This design was run with a modified .lib file in place of the original IHP SG13G2 PDK's. Gate delays, capacitances and power were changed (see the excerpt below), so these are not the results of the original IHP SG13G2. The PDK's .lef, .gds and wire RC files are unchanged.

## config.mk

```make
export PLATFORM = ihp-sg13g2
export DESIGN_NAME = canny_nms_flat
export DESIGN_NICKNAME = d
export VERILOG_FILES = /design/src/rtl/canny_nms_if.sv /design/src/rtl/canny_nms.sv /design/src/flat_wrapper.sv
export SDC_FILE = /design/constraint.sdc
export NUM_CORES = 1
export LEC_CHECK = 0
export ABC_AREA = 1
export BUFFER_PORTS_ARGS = -buffer_cell sg13g2_buf_1
export CAP_MARGIN = 20
export CORE_ASPECT_RATIO = 0.75
export CORE_MARGIN = 20
export CORE_UTILIZATION = 30
export DETAILED_ROUTE_END_ITERATION = 8
export LIB_FILES = /design/modified/sg13g2_stdcell_typ_1p20V_25C.lib
export PLACE_DENSITY = 0.5
export SLEW_MARGIN = 20
export SYNTH_ARGS = -nofsm -noshare
export SYNTH_HDL_FRONTEND = slang
export SYNTH_SLANG_ARGS = --single-unit
```

## constraint.sdc

```tcl
create_clock -name clk -period 1.18 [get_ports clk]
set_clock_uncertainty 0.05 [all_clocks]
set_input_delay 0.236 -clock clk [delete_from_list [all_inputs] [get_ports clk]]
set_output_delay 0.236 -clock clk [all_outputs]
set_load 0.02 [all_outputs]
```

## src/rtl/canny_nms_if.sv

```systemverilog
// Column stream into the non-maximum suppression stage and its suppressed-magnitude result.
// master drives columns and reads results; slave is the NMS stage.
interface canny_nms_if;
  logic       enable;
  logic [4:0] mag_in1;
  logic [4:0] mag_in2;
  logic [4:0] mag_in3;
  logic [1:0] angle_in;
  logic [4:0] mag_out;
  logic       readable;
  logic       done;

  modport master (
    output enable, mag_in1, mag_in2, mag_in3, angle_in,
    input  mag_out, readable, done
  );

  modport slave (
    input  enable, mag_in1, mag_in2, mag_in3, angle_in,
    output mag_out, readable, done
  );
endinterface

```

## src/rtl/canny_nms.sv

```systemverilog
// Non-maximum suppression over a sliding 3x3 magnitude window, one column per accepted enable.
// Result one edge after the completing accept; no backpressure, enable is ignored once the image is done.
module canny_nms #(
  parameter int IMG_W       = 16,
  parameter int NUM_STRIPES = 14
) (
  input  logic        clk,
  input  logic        reset,
  canny_nms_if.slave  bus
);

  localparam int CW = (IMG_W > 1) ? $clog2(IMG_W) : 1;
  localparam int SW = $clog2(NUM_STRIPES + 1);

  localparam logic [CW-1:0] LAST_COL    = CW'(IMG_W - 1);
  localparam logic [SW-1:0] LAST_STRIPE = SW'(NUM_STRIPES - 1);

  typedef enum logic [1:0] {
    IDLE = 2'd0,
    RUN  = 2'd1,
    DONE = 2'd2
  } state_t;

  state_t state, state_nxt;

  // Index 0 is row 0 (top), index 2 is row 2 (bottom).
  logic [2:0][4:0] col0, col1, col2;
  logic [1:0]      ang1, ang2;
  logic [CW-1:0]   col_cnt;
  logic [SW-1:0]   stripe_cnt;
  logic            win_new;

  logic            accept;
  logic            last_col;
  logic            last_stripe;

  logic [4:0]      nb_a, nb_b;
  logic [4:0]      nms_val;

  logic [4:0]      mag_out_q;
  logic            readable_q;
  logic            done_q;

  assign last_col    = (col_cnt == LAST_COL);
  assign last_stripe = (stripe_cnt == LAST_STRIPE);

  always_comb begin
    state_nxt = state;
    accept    = 1'b0;
    case (state)
      IDLE, RUN: begin
        accept = bus.enable;
        if (bus.enable) begin
          state_nxt = (last_col && last_stripe) ? DONE : RUN;
        end
      end
      DONE:    state_nxt = DONE;
      default: state_nxt = IDLE;
    endcase
  end

  always_ff @(posedge clk or posedge reset) begin
    if (reset) begin
      state <= IDLE;
    end else begin
      state <= state_nxt;
    end
  end

  // Window shift and per-stripe column bookkeeping.
  always_ff @(posedge clk or posedge reset) begin
    if (reset) begin
      col0       <= '0;
      col1       <= '0;
      col2       <= '0;
      ang1       <= '0;
      ang2       <= '0;
      col_cnt    <= '0;
      stripe_cnt <= '0;
      win_new    <= 1'b0;
    end else begin
      win_new <= accept && (col_cnt >= CW'(2));
      if (accept) begin
        col0 <= col1;
        col1 <= col2;
        col2 <= {bus.mag_in3, bus.mag_in2, bus.mag_in1};
        ang1 <= ang2;
        ang2 <= bus.angle_in;
        if (last_col) begin
          col_cnt    <= '0;
          stripe_cnt <= stripe_cnt + SW'(1);
        end else begin
          col_cnt <= col_cnt + CW'(1);
        end
      end
    end
  end

  // Neighbour pick along the quantised gradient; y axis points toward row 0.
  always_comb begin
    nb_a = col0[1];
    nb_b = col2[1];
    case (ang1)
      2'b00: begin nb_a = col0[1]; nb_b = col2[1]; end
      2'b01: begin nb_a = col2[0]; nb_b = col0[2]; end
      2'b10: begin nb_a = col1[0]; nb_b = col1[2]; end
      2'b11: begin nb_a = col0[0]; nb_b = col2[2]; end
      default: ;
    endcase
    nms_val = ((col1[1] >= nb_a) && (col1[1] >= nb_b)) ? col1[1] : 5'd0;
  end

  // Samples the window as left by the previous accept, so a shift this edge cannot corrupt it.
  always_ff @(posedge clk or posedge reset) begin
    if (reset) begin
      mag_out_q  <= '0;
      readable_q <= 1'b0;
      done_q     <= 1'b0;
    end else begin
      if (win_new) begin
        mag_out_q <= nms_val;
      end
      readable_q <= win_new;
      done_q     <= (state == DONE);
    end
  end

  assign bus.mag_out  = mag_out_q;
  assign bus.readable = readable_q;
  assign bus.done     = done_q;

endmodule

```

## src/flat_wrapper.sv

```systemverilog
// flat-port wrapper written by rule: the top's interface ports become plain ports
module canny_nms_flat 
#(
  parameter int IMG_W       = 16,
  parameter int NUM_STRIPES = 14
)
  (clk, reset, bus_enable, bus_mag_in1, bus_mag_in2, bus_mag_in3, bus_angle_in, bus_mag_out, bus_readable, bus_done);
  canny_nms_if bus_i ();
  input  logic clk;
  input  logic reset;
  input wire logic [$bits(bus_i.enable)-1:0] bus_enable;
  input wire logic [$bits(bus_i.mag_in1)-1:0] bus_mag_in1;
  input wire logic [$bits(bus_i.mag_in2)-1:0] bus_mag_in2;
  input wire logic [$bits(bus_i.mag_in3)-1:0] bus_mag_in3;
  input wire logic [$bits(bus_i.angle_in)-1:0] bus_angle_in;
  output wire logic [$bits(bus_i.mag_out)-1:0] bus_mag_out;
  output wire logic [$bits(bus_i.readable)-1:0] bus_readable;
  output wire logic [$bits(bus_i.done)-1:0] bus_done;
  assign bus_i.enable = bus_enable;
  assign bus_i.mag_in1 = bus_mag_in1;
  assign bus_i.mag_in2 = bus_mag_in2;
  assign bus_i.mag_in3 = bus_mag_in3;
  assign bus_i.angle_in = bus_angle_in;
  assign bus_mag_out = bus_i.mag_out;
  assign bus_readable = bus_i.readable;
  assign bus_done = bus_i.done;
  canny_nms #(.IMG_W(IMG_W), .NUM_STRIPES(NUM_STRIPES)) u_core (.clk(clk), .reset(reset), .bus(bus_i));
endmodule
```

## ihp-sg13g2_excerpts/config.mk

```make
# Some lines of ihp-sg13g2/config.mk
# A value set with ?= is a default, which the design's own settings replace.
export DONT_USE_CELLS += \
sg13g2_lgcp_1 \
sg13g2_sighold \
sg13g2_slgcp_1 \
sg13g2_dfrbp_2
export IO_PLACER_V ?= Metal2
export IO_PLACER_H ?= Metal3
export MIN_ROUTING_LAYER    ?= Metal2
export MAX_ROUTING_LAYER    ?= Metal5
```

## ihp-sg13g2_excerpts/tech.lef

```lef
# Some lines of ihp-sg13g2/lef/sg13g2_tech.lef
LAYER Metal1
  TYPE ROUTING ;
  DIRECTION HORIZONTAL ;
  PITCH 0.42 ;
  WIDTH 0.16 ;
END Metal1
LAYER Metal2
  TYPE ROUTING ;
  DIRECTION VERTICAL ;
  PITCH 0.48 ;
  WIDTH 0.20 ;
END Metal2
LAYER Metal3
  TYPE ROUTING ;
  DIRECTION HORIZONTAL ;
  PITCH 0.42 ;
  WIDTH 0.20 ;
END Metal3
LAYER Metal4
  TYPE ROUTING ;
  DIRECTION VERTICAL ;
  PITCH 0.48 ;
  WIDTH 0.20 ;
END Metal4
LAYER Metal5
  TYPE ROUTING ;
  DIRECTION HORIZONTAL ;
  PITCH 0.42 ;
  WIDTH 0.20 ;
END Metal5
# Some lines of ihp-sg13g2/lef/sg13g2_stdcell.lef
SITE CoreSite
  CLASS CORE ;
  SIZE 0.48 BY 3.78 ;
END CoreSite
```

## ihp-sg13g2_excerpts/setRC.tcl

```tcl
# Some lines of ihp-sg13g2/setRC.tcl
# kohm/um and pF/um, for estimates until the routed wires are extracted.
set_layer_rc -layer Metal2 -resistance 2.53519E-03 -capacitance 1.69121E-04
set_layer_rc -layer Metal3 -resistance 1.54329E-03 -capacitance 1.82832E-04
set_layer_rc -layer Metal4 -resistance 6.31424E-04 -capacitance 1.66454E-04
set_layer_rc -layer Metal5 -resistance 6.84051E-04 -capacitance 8.57431E-05
set_wire_rc -signal -resistance 2.07259E-03 -capacitance 1.73072E-04
set_wire_rc -clock -resistance 2.48603E-03 -capacitance 1.44812E-04
```

## ihp-sg13g2_excerpts/modified/cells.lib

```liberty
/* Modified .lib (not the original IHP SG13G2 values) */
/* Excerpt of the modified library that the flow read. Cells: for some kinds of gate, the type with
   the most total area after synthesis. Some cells of the worst setup path after layout are
   included. Some of that path's arcs have their delay table, with only the index points near the
   path's slews and loads. Further tables are examples, with their first few index points only.
   Other cells, attributes and tables are omitted. */
/* /design/modified/sg13g2_stdcell_typ_1p20V_25C.lib (modified) */
library (sg13g2_stdcell_typ_1p20V_25C) {
  delay_model : table_lookup;
  capacitive_load_unit (1,pf);
  leakage_power_unit : "1pW";
  time_unit : "1ns";
  voltage_unit : "1V";
  nom_voltage : 1.2;
  power_lut_template (POWER_7x7ds1) {
    variable_1 : input_transition_time;
    variable_2 : total_output_net_capacitance;
  }
  lu_table_template (TIMING_DELAY_7x7ds1) {
    variable_1 : input_net_transition;
    variable_2 : total_output_net_capacitance;
  }
  power_lut_template (passive_POWER_7x1ds1) {
    variable_1 : input_transition_time;
  }
  cell (sg13g2_a21oi_1) {
    area : 9.072;
    cell_leakage_power : 97.3055;
    pin (Y) {
      direction : "output";
      function : "!((A1*A2)+B1)";
      max_capacitance : 0.3;
      timing () {
        related_pin : "A1";
        timing_sense : negative_unate;
        timing_type : combinational;
        cell_rise (TIMING_DELAY_7x7ds1) {
          index_1 ("0.0186, 0.0966, 0.174");
          index_2 ("0.001, 0.0234, 0.039");
          values ( \
            "0.0398737, 0.151898, 0.228426", \
            "0.0617506, 0.179488, 0.256376", \
            "0.0737261, 0.202684, 0.280551" \
          );
        }
      }
    }
    pin (A1) {
      direction : "input";
      capacitance : 0.00310434;
    }
    pin (A2) {
      direction : "input";
      capacitance : 0.00314097;
    }
    pin (B1) {
      direction : "input";
      capacitance : 0.00296464;
    }
  }
  cell (sg13g2_and2_1) {
    area : 9.072;
    cell_leakage_power : 100.455;
    pin (X) {
      direction : "output";
      function : "(A*B)";
      max_capacitance : 0.3;
      timing () {
        related_pin : "A";
        timing_sense : positive_unate;
        timing_type : combinational;
        cell_rise (TIMING_DELAY_7x7ds1) {
          index_1 ("0.0186, 0.0966");
          index_2 ("0.001, 0.0234");
          values ( \
            "0.052375, 0.106715", \
            "0.0778049, 0.132914" \
          );
        }
      }
    }
    pin (A) {
      direction : "input";
      capacitance : 0.00188149;
    }
    pin (B) {
      direction : "input";
      capacitance : 0.00187673;
    }
  }
  cell (sg13g2_buf_1) {
    area : 7.2576;
    pin (X) {
      direction : "output";
      function : "A";
      max_capacitance : 0.3;
      timing () {
        related_pin : "A";
        timing_sense : positive_unate;
        timing_type : combinational;
        cell_rise (TIMING_DELAY_7x7ds1) {
          index_1 ("0.0966, 0.174");
          index_2 ("0.001, 0.0234, 0.039");
          values ( \
            "0.103718, 0.186535, 0.241094", \
            "0.129735, 0.213474, 0.267929" \
          );
        }
      }
    }
    pin (A) {
      direction : "input";
      capacitance : 0.00174281;
    }
  }
  cell (sg13g2_buf_16) {
    area : 45.36;
    cell_leakage_power : 734.257;
    pin (X) {
      direction : "output";
      function : "A";
      max_capacitance : 4.8;
    }
    pin (A) {
      direction : "input";
      capacitance : 0.0131284;
    }
  }
  cell (sg13g2_dfrbpq_1) {
    area : 48.9888;
    cell_leakage_power : 275.679;
    pin (Q) {
      direction : "output";
      function : "IQ";
      max_capacitance : 0.3;
      timing () {
        related_pin : "CLK";
        timing_sense : non_unate;
        timing_type : rising_edge;
        cell_rise (TIMING_DELAY_7x7ds1) {
          index_1 ("0.0186, 0.0966, 0.174");
          index_2 ("0.0648, 0.108");
          values ( \
            "0.235719, 0.319399", \
            "0.262252, 0.345987", \
            "0.28012, 0.363829" \
          );
        }
      }
    }
    pin (CLK) {
      direction : "input";
      capacitance : 0.00268659;
      internal_power () {
        rise_power (passive_POWER_7x1ds1) {
          index_1 ("0.0186, 0.0966, 0.174");
          values ( \
            "0.0135876, 0.0131124, 0.0131449" \
          );
        }
      }
    }
    pin (D) {
      direction : "input";
      capacitance : 0.00137703;
    }
    pin (RESET_B) {
      direction : "input";
      capacitance : 0.00493406;
    }
    ff (IQ,IQN) {
      clear : "RESET_B'";
      clocked_on : "CLK";
      next_state : "D";
    }
  }
  cell (sg13g2_inv_1) {
    area : 5.4432;
    cell_leakage_power : 38.432;
    pin (Y) {
      direction : "output";
      function : "!(A)";
      max_capacitance : 0.3;
    }
    pin (A) {
      direction : "input";
      capacitance : 0.00217926;
    }
  }
  cell (sg13g2_inv_8) {
    area : 18.144;
    pin (Y) {
      direction : "output";
      function : "!(A)";
      max_capacitance : 2.4;
      timing () {
        related_pin : "A";
        timing_sense : negative_unate;
        timing_type : combinational;
        cell_fall (TIMING_DELAY_7x7ds1) {
          index_1 ("0.174, 0.3294");
          index_2 ("0.001, 0.1872");
          values ( \
            "0.027491, 0.107801", \
            "0.0342373, 0.143855" \
          );
        }
      }
    }
    pin (A) {
      direction : "input";
      capacitance : 0.0170625;
    }
  }
  cell (sg13g2_mux2_1) {
    area : 18.144;
    cell_leakage_power : 182.291;
    pin (X) {
      direction : "output";
      function : "(!S*A0)+(S*A1)";
      max_capacitance : 0.3;
      timing () {
        related_pin : "A0";
        timing_sense : positive_unate;
        timing_type : combinational;
        cell_rise (TIMING_DELAY_7x7ds1) {
          index_1 ("0.0186, 0.0966, 0.174");
          index_2 ("0.001, 0.0234");
          values ( \
            "0.0762072, 0.144328", \
            "0.110464, 0.178905", \
            "0.133775, 0.203078" \
          );
        }
      }
    }
    pin (A0) {
      direction : "input";
      capacitance : 0.00283616;
    }
    pin (A1) {
      direction : "input";
      capacitance : 0.0029423;
    }
    pin (S) {
      direction : "input";
      capacitance : 0.00515132;
    }
  }
  cell (sg13g2_nand2_1) {
    area : 7.2576;
    cell_leakage_power : 56.8719;
    pin (Y) {
      direction : "output";
      function : "!(A*B)";
      max_capacitance : 0.3;
      timing () {
        related_pin : "B";
        timing_sense : negative_unate;
        timing_type : combinational;
        cell_fall (TIMING_DELAY_7x7ds1) {
          index_1 ("0.0186, 0.0966");
          index_2 ("0.001, 0.0234");
          values ( \
            "0.0301524, 0.110231", \
            "0.0513372, 0.141952" \
          );
        }
      }
      internal_power () {
        related_pin : "B";
        rise_power (POWER_7x7ds1) {
          index_1 ("0.0186, 0.0966, 0.174");
          index_2 ("0.001, 0.0234");
          values ( \
            "0.00205242, 0.00220766", \
            "0.00189191, 0.00206443", \
            "0.00201432, 0.00199954" \
          );
        }
      }
    }
    pin (A) {
      direction : "input";
      capacitance : 0.00317452;
    }
    pin (B) {
      direction : "input";
      capacitance : 0.00327593;
    }
  }
  cell (sg13g2_nor2_1) {
    area : 7.2576;
    cell_leakage_power : 79.6066;
    pin (Y) {
      direction : "output";
      function : "!(A+B)";
      max_capacitance : 0.3;
      timing () {
        related_pin : "B";
        timing_sense : negative_unate;
        timing_type : combinational;
        cell_rise (TIMING_DELAY_7x7ds1) {
          index_1 ("0.0186, 0.0966");
          index_2 ("0.001, 0.0234");
          values ( \
            "0.0248106, 0.117519", \
            "0.0408228, 0.142232" \
          );
        }
        cell_fall (TIMING_DELAY_7x7ds1) {
          index_1 ("0.0186, 0.0966, 0.174");
          index_2 ("0.001, 0.0234");
          values ( \
            "0.0153571, 0.0516184", \
            "0.0302375, 0.0838467", \
            "0.0381805, 0.10791" \
          );
        }
      }
      internal_power () {
        related_pin : "B";
        rise_power (POWER_7x7ds1) {
          index_1 ("0.0186, 0.0966, 0.174");
          index_2 ("0.001, 0.0234, 0.039");
          values ( \
            "0.00371436, 0.0044091, 0.00441326", \
            "0.00357565, 0.00398791, 0.00404697", \
            "0.00383188, 0.00395113, 0.00398279" \
          );
        }
      }
    }
    pin (A) {
      direction : "input";
      capacitance : 0.00240214;
    }
    pin (B) {
      direction : "input";
      capacitance : 0.00230606;
    }
  }
  cell (sg13g2_o21ai_1) {
    area : 9.072;
    cell_leakage_power : 87.3816;
    pin (Y) {
      direction : "output";
      function : "!((A1+A2)*B1)";
      max_capacitance : 0.3;
      timing () {
        related_pin : "A1";
        timing_sense : negative_unate;
        timing_type : combinational;
        cell_rise (TIMING_DELAY_7x7ds1) {
          index_1 ("0.0186, 0.0966");
          index_2 ("0.001, 0.0234, 0.039");
          values ( \
            "0.0481259, 0.161011, 0.238308", \
            "0.0686508, 0.184343, 0.261844" \
          );
        }
      }
    }
    pin (A1) {
      direction : "input";
      capacitance : 0.00333783;
    }
    pin (A2) {
      direction : "input";
      capacitance : 0.00330719;
    }
    pin (B1) {
      direction : "input";
      capacitance : 0.00317753;
    }
  }
  cell (sg13g2_xnor2_1) {
    area : 14.5152;
    cell_leakage_power : 95.4358;
    pin (Y) {
      direction : "output";
      function : "!(A^B)";
      max_capacitance : 0.3;
      timing () {
        related_pin : "A";
        timing_sense : non_unate;
        timing_type : combinational;
        cell_rise (TIMING_DELAY_7x7ds1) {
          index_1 ("0.0186, 0.0966");
          index_2 ("0.001, 0.0234");
          values ( \
            "0.0402531, 0.137947", \
            "0.060634, 0.161751" \
          );
        }
      }
    }
    pin (A) {
      direction : "input";
      capacitance : 0.00421634;
    }
    pin (B) {
      direction : "input";
      capacitance : 0.00381623;
    }
  }
}
```

Results with the modified .lib:
# --- Use of the excerpt's cells after synthesis ---
synth_cell_usage:
  columns: ["lib_cell", "n", "area_um2"]
  rows:
  - ["dfrbpq_1", 67, 3282.2]
  - ["nor2_1", 76, 551.6]
  - ["nand2_1", 53, 384.7]
  - ["o21ai_1", 36, 326.6]
  - ["inv_1", 59, 321.1]
  - ["a21oi_1", 17, 154.2]
  - ["buf_16", 2, 90.7]
  - ["xnor2_1", 5, 72.6]
  - ["mux2_1", 3, 54.4]
  - ["buf_1", 6, 43.5]
  - ["inv_8", 1, 18.1]
  - ["and2_1", 1, 9.1]
  - ["types not in the excerpt (13)", 68, 682.2]
  - ["total", 394, 5991.1]

# --- Slew, load and delay along the final worst setup path ---
# Extracted parasitics: loads include the wires, and delays are computed at the effective capacitance, not at the whole load.
layout_launch:
  path_type: "reg-to-reg"
  launch_clock_arrival_ns: 0.3411
layout_path_arcs:
  columns: ["lib_cell", "arc", "edges", "input_wire_delay_ns", "in_slew_ns", "output_load_pF", "arc_delay_ns", "out_arrival_ns"]
  rows:
  - ["dfrbpq_1", "CLK to Q", "rise to rise", 0.0000, 0.0345, 0.0650, 0.2405, 0.5816]
  - ["inv_8", "A to Y", "rise to fall", 0.0008, 0.1868, 0.0180, 0.0356, 0.6179]
  - ["nand2_2", "A to Y", "fall to rise", 0.0001, 0.0262, 0.0444, 0.0748, 0.6929]
  - ["buf_1", "A to X", "rise to rise", 0.0004, 0.0987, 0.0057, 0.1217, 0.8149]
  - ["nor2_1", "B to Y", "rise to fall", 0.0000, 0.0437, 0.0049, 0.0275, 0.8424]
  - ["nor2_1", "B to Y", "fall to rise", 0.0000, 0.0200, 0.0109, 0.0660, 0.9085]
  - ["nand2_1", "B to Y", "rise to fall", 0.0001, 0.0729, 0.0026, 0.0511, 0.9597]
  - ["nor2_1", "B to Y", "fall to rise", 0.0000, 0.0299, 0.0040, 0.0396, 0.9993]
  - ["nor2_1", "B to Y", "rise to fall", 0.0000, 0.0367, 0.0026, 0.0218, 1.0211]
  - ["inv_1", "A to Y", "fall to rise", 0.0000, 0.0158, 0.0027, 0.0174, 1.0386]
  - ["nor2_1", "B to Y", "rise to fall", 0.0000, 0.0128, 0.0101, 0.0285, 1.0670]
  - ["nor2_2", "A to Y", "fall to rise", 0.0002, 0.0308, 0.0060, 0.0407, 1.1079]
  - ["nor2b_2", "A to Y", "rise to fall", 0.0001, 0.0311, 0.0155, 0.0296, 1.1375]
  - ["nor3_1", "A to Y", "fall to rise", 0.0001, 0.0280, 0.0057, 0.0851, 1.2228]
  - ["nor2b_1", "A to Y", "rise to fall", 0.0001, 0.0754, 0.0031, 0.0307, 1.2535]
  - ["inv_1", "A to Y", "fall to rise", 0.0000, 0.0195, 0.0019, 0.0165, 1.2701]
layout_path_end:
  t_arrival_ns: 1.2701
  t_required_ns: 1.3938
  path_slack_ns: 0.1237

Results with the modified .lib:
==> run summary <==
Across the placement rows, the number of tap cells is 0. The number of max-fanout violations in the final report was 1; the post-cts repair resize count was 0. Together, buffers and inverters on the worst path number 4. After detailed routing, the number of vias per cell comes to 5.226.

Pin count of the biggest net entering global routing: 17. IR analysis of the VDD net gives a maximum drop of 13400 uV. Routability-driven placement finished with a final weighted congestion of 0.4794.

At the pin with the least slew margin, the transition time is 0.2887 ns. The cell count of the worst hold path was 3; the area added between synthesis and finish was 25.56%. Counting every sink on the clock net gives 67. TritonCTS created 17 clock buffers. The fraction of final layout cells with drive strength greater than 1 is 13.94%.

The floorplan step defined a die boundary enclosing 32990 um^2. The maximum buffer depth of the clock tree is 2. The clock tree synthesis step divided the H-tree into 4 levels. The total number of yosys warnings came out at 1. The average instance in the mapped netlist occupies 15.21 um^2.

The run gives 3282 um^2 as the flip-flop and latch area. The run gives 72 as the number of design-rule violations left by the first detailed-router iteration. The logs give 4.424% for the total routing resource utilization after global routing and 0 for the overflow left after global routing. The run gives 2736 as the via count of the first global-routing pass.

The hold violation count in the final report is 0, and the power per cell area is 1298 nW/um^2. In this design, the stage delay of the slowest critical-path cell is 0.24 ns. The multi-input logic area was 2150 um^2. For the post-synthesis cell type count, the log shows 25. In the final timing run, aggregate negative setup slack is 0 ns.

Across the run, the number of max-cap violations was 0. From left edge to right edge, the die measures 203.2 um. The startpoint identified for the worst register-to-register timing path is u_core.ang1[1]$_DFFE_PP0P_.

Timing would allow up to 946.7 MHz. The remaining design rule violation count came out at 0. The biggest fanout along the worst timing path works out to 8. Worst-case hold path end point: u_core.col2[2]$_DFFE_PP0P_. Type of element capturing the critical path: a flip-flop. The logs give 31 for the total number of placement rows and 0 for the final max-slew violation count.

The number of antenna diodes in the final layout is 0. On the critical path, the stage with the largest delay is an instance of dfrbpq_1. For the worst-skew pair, the clock arrives at the later sink with an insertion delay of 0.34 ns. The critical path goes through inv_8 -> nand2_2 -> buf_1 -> nor2_1 -> nor2_1 -> nand2_1 -> nor2_1 -> nor2_1 -> inv_1 -> nor2_1 -> nor2_2 -> nor2b_2 -> nor3_1 -> nor2b_1 -> inv_1. Overall power consumption after layout is estimated at 9.767 mW.

The synthesized netlist occupies a cell area of 5991 um^2. The number of storage elements in the synthesis netlist came out at 67. Synthesis handed over a netlist of 394 instances. The count of antenna-violating nets left after detailed routing came out at 0. The family with the most delay on the worst path was simple AND/OR/NAND/NOR gates. Data arrives at the worst endpoint at 1.27 ns. Final wirelength: 10180 um.

The checks that failed: fanout limit. The cell repeated most along the worst path was nor2_1. The logs give 0 for the count of final setup violators and 54.78% for the fraction of the yosys area taken by sequential cells. TritonCTS built the clock tree. Nature of the critical path startpoint: a flip-flop. The routed wirelength normalized by instance count came out at 20.57 um. The run finished, with violations left. Routed wire length on Metal4: 64 um. For the post-layout net count, the log shows 504. In this run the tightest slew margin relative to its limit is 88.49%. The clock slew at the register clock pins of the worst setup and hold paths was 0.03 ns; the height of the die was 162.4 um.

The number of search-and-repair iterations in the first detailed-routing pass is 4. The layout has 1202 filler cells. The global-route wire length before repair came out at 16390 um. Setup repair after global routing left no endpoint under its margin.

The routed design uses 4994 um of Metal3 wire. The number of antenna violations at the first check in global routing was 0. The post-route clock period utilization was 89.52%.

The type of the most critical hold path is in -> reg. Once the floorplan was initialized, standard cells occupied 31.42% of the core. The root buffer selected by CTS was buf_8. The I/O pin total was 27; the port buffer count was 26.

The start-to-end type of the worst setup path was reg -> reg. When the netlist entered floorplanning its net count stood at 414. The total vias in the final route came out at 2587. At the worst endpoint, the required time is 1.39 ns. Detailed placement finished with a half-perimeter wire length of 7714 um.

Static power due to leakage: 350.7 nW. The start point of the worst hold path was bus_mag_in1[2]. The end of the worst register-to-register path is u_core.bus.mag_out[3]$_DFFE_PP0P_. The worst register-to-register path has a depth of 15. After floorplanning, the core was sized to cover 19070 um^2. For the finished layout, the period the worst path requires is 1.056 ns.

For flop-to-flop paths, the worst setup slack is 0.12 ns. For the detailed-routing wirelength on Metal2, the log shows 5122 um.
==> cells by family after synthesis <==
logic type / Yosys count / synth area share (%)
simple gates: 187 / 25.26
buf+inv: 77 / 9.328
flops: 67 / 54.78
compound gates: 53 / 8.025
xor+xnor: 7 / 1.696
mux: 3 / 0.9085
==> cell type report <==
type                       instances  share of cell area [%]
clock buffer                      30                   12.47
inverter                          63                   4.872
multi-input combinational        250                   28.58
sequential                        67                   43.63
timing repair buffer              85                   10.44
==> cells in the final DEF (no fill, tap or decap), drive strengths merged <==
cell type,count
dlygate4sd3,15
dfrbpq,67
nor3,18
inv,63
nand3,1
o21ai,36
nor2b,26
nor4,3
mux2,3
xor2,2
buf,100
xnor2,5
nand2,57
and2,1
a21oi,17
nor2,81
==> power by group <==
part,switching (mW),internal [mW],total [mW]
combinational,0.447,0.586,1.03
clock,0.760,3.53,4.29
sequential,0.131,4.31,4.44
total,1.34,8.43,9.77
==> worst max-delay path by stage <==
stage,start,depth (start not counted),endpoint
final,u_core.ang1[1]$_DFFE_PP0P_,15,u_core.bus.mag_out[3]$_DFFE_PP0P_
after global routing,u_core.ang1[1]$_DFFE_PP0P_,13,u_core.bus.mag_out[3]$_DFFE_PP0P_
after CTS,u_core.ang1[0]$_DFFE_PP0P_,14,u_core.bus.mag_out[1]$_DFFE_PP0P_
after detailed placement,bus_enable,8,u_core.col2[11]$_DFFE_PP0P_
after global placement,bus_enable,8,u_core.col2[11]$_DFFE_PP0P_
after floorplan,bus_enable,6,u_core.col0[0]$_DFFE_PP0P_
==> Yosys cell counts <==
cell type | count | area [um^2]
inv_8 | 1 | 18.14
nor4_1 | 3 | 32.66
inv_1 | 59 | 321.1
a21oi_1 | 17 | 154.2
o21ai_1 | 36 | 326.6
nor2_1 | 76 | 551.6
buf_16 | 2 | 90.72
xor2_1 | 2 | 29.03
mux2_1 | 3 | 54.43
nor3_1 | 17 | 154.2
inv_4 | 1 | 10.89
and2_1 | 1 | 9.072
nor2b_2 | 6 | 76.20
nor2_2 | 5 | 54.43
buf_1 | 6 | 43.55
nor3_2 | 1 | 16.33
buf_4 | 1 | 14.52
xnor2_1 | 5 | 72.58
nor2b_1 | 20 | 181.4
inv_2 | 2 | 14.52
nand3_1 | 1 | 9.072
nand2_1 | 53 | 384.7
buf_2 | 5 | 45.36
dfrbpq_1 | 67 | 3282
nand2_2 | 4 | 43.55
==> through the flow <==
| step | hold WS, ns | util, % | instances | setup WS (ns) | cell area, um^2 |
|---|---|---|---|---|---|
| finish | 0.01726 | 39.45 | 495 | 0.1237 | 7523 |
| detailed placement | 0.1305 | 33.25 | 450 | 0.05401 | 6340 |
| floorplan | 0.08107 | - | 394 | 0.3057 | 5993 |
| CTS | 0.004574 | 39.45 | 495 | 0.1022 | 7523 |
| global placement | 0.1223 | 33.25 | 450 | 0.06387 | 6340 |
| global route | 0.01480 | 39.45 | 495 | 0.003771 | 7523 |
==> state kept, by name, summed over array words and instances (netlist names) <==
name,cells
u_core.bus.done,1
u_core.col_cnt,4
u_core.col0,15
u_core.bus.mag_out,5
u_core.state,2
u_core.stripe_cnt,4
u_core.col2,15
u_core.ang2,2
u_core.ang1,2
u_core.bus.readable,1
u_core.win_new,1
u_core.col1,15
==> what timing repair did <==
action / in CTS / in global routing
hold buffers: 15 / 0
endpoints found under the hold margin: 15 / 0
setup buffers: 0 / 0
==> worst min-delay path, stage by stage <==
cell     delay (ns)
buf_1          0.08
nand2_1        0.04
o21ai_1        0.03
==> routing by layer <==
| metal | GRT usage (%) | vias to the layer above | share of wire [%] |
|---|---|---|---|
| Metal5 | 0 | - | 0 |
| Metal4 | 0 | 0 | 0.63 |
| Metal3 | 7.885 | 25 | 49 |
| Metal2 | 10.04 | 1104 | 50 |
| Metal1 | - | 1458 | - |
Note: power is estimated with default switching activity, not from simulation.
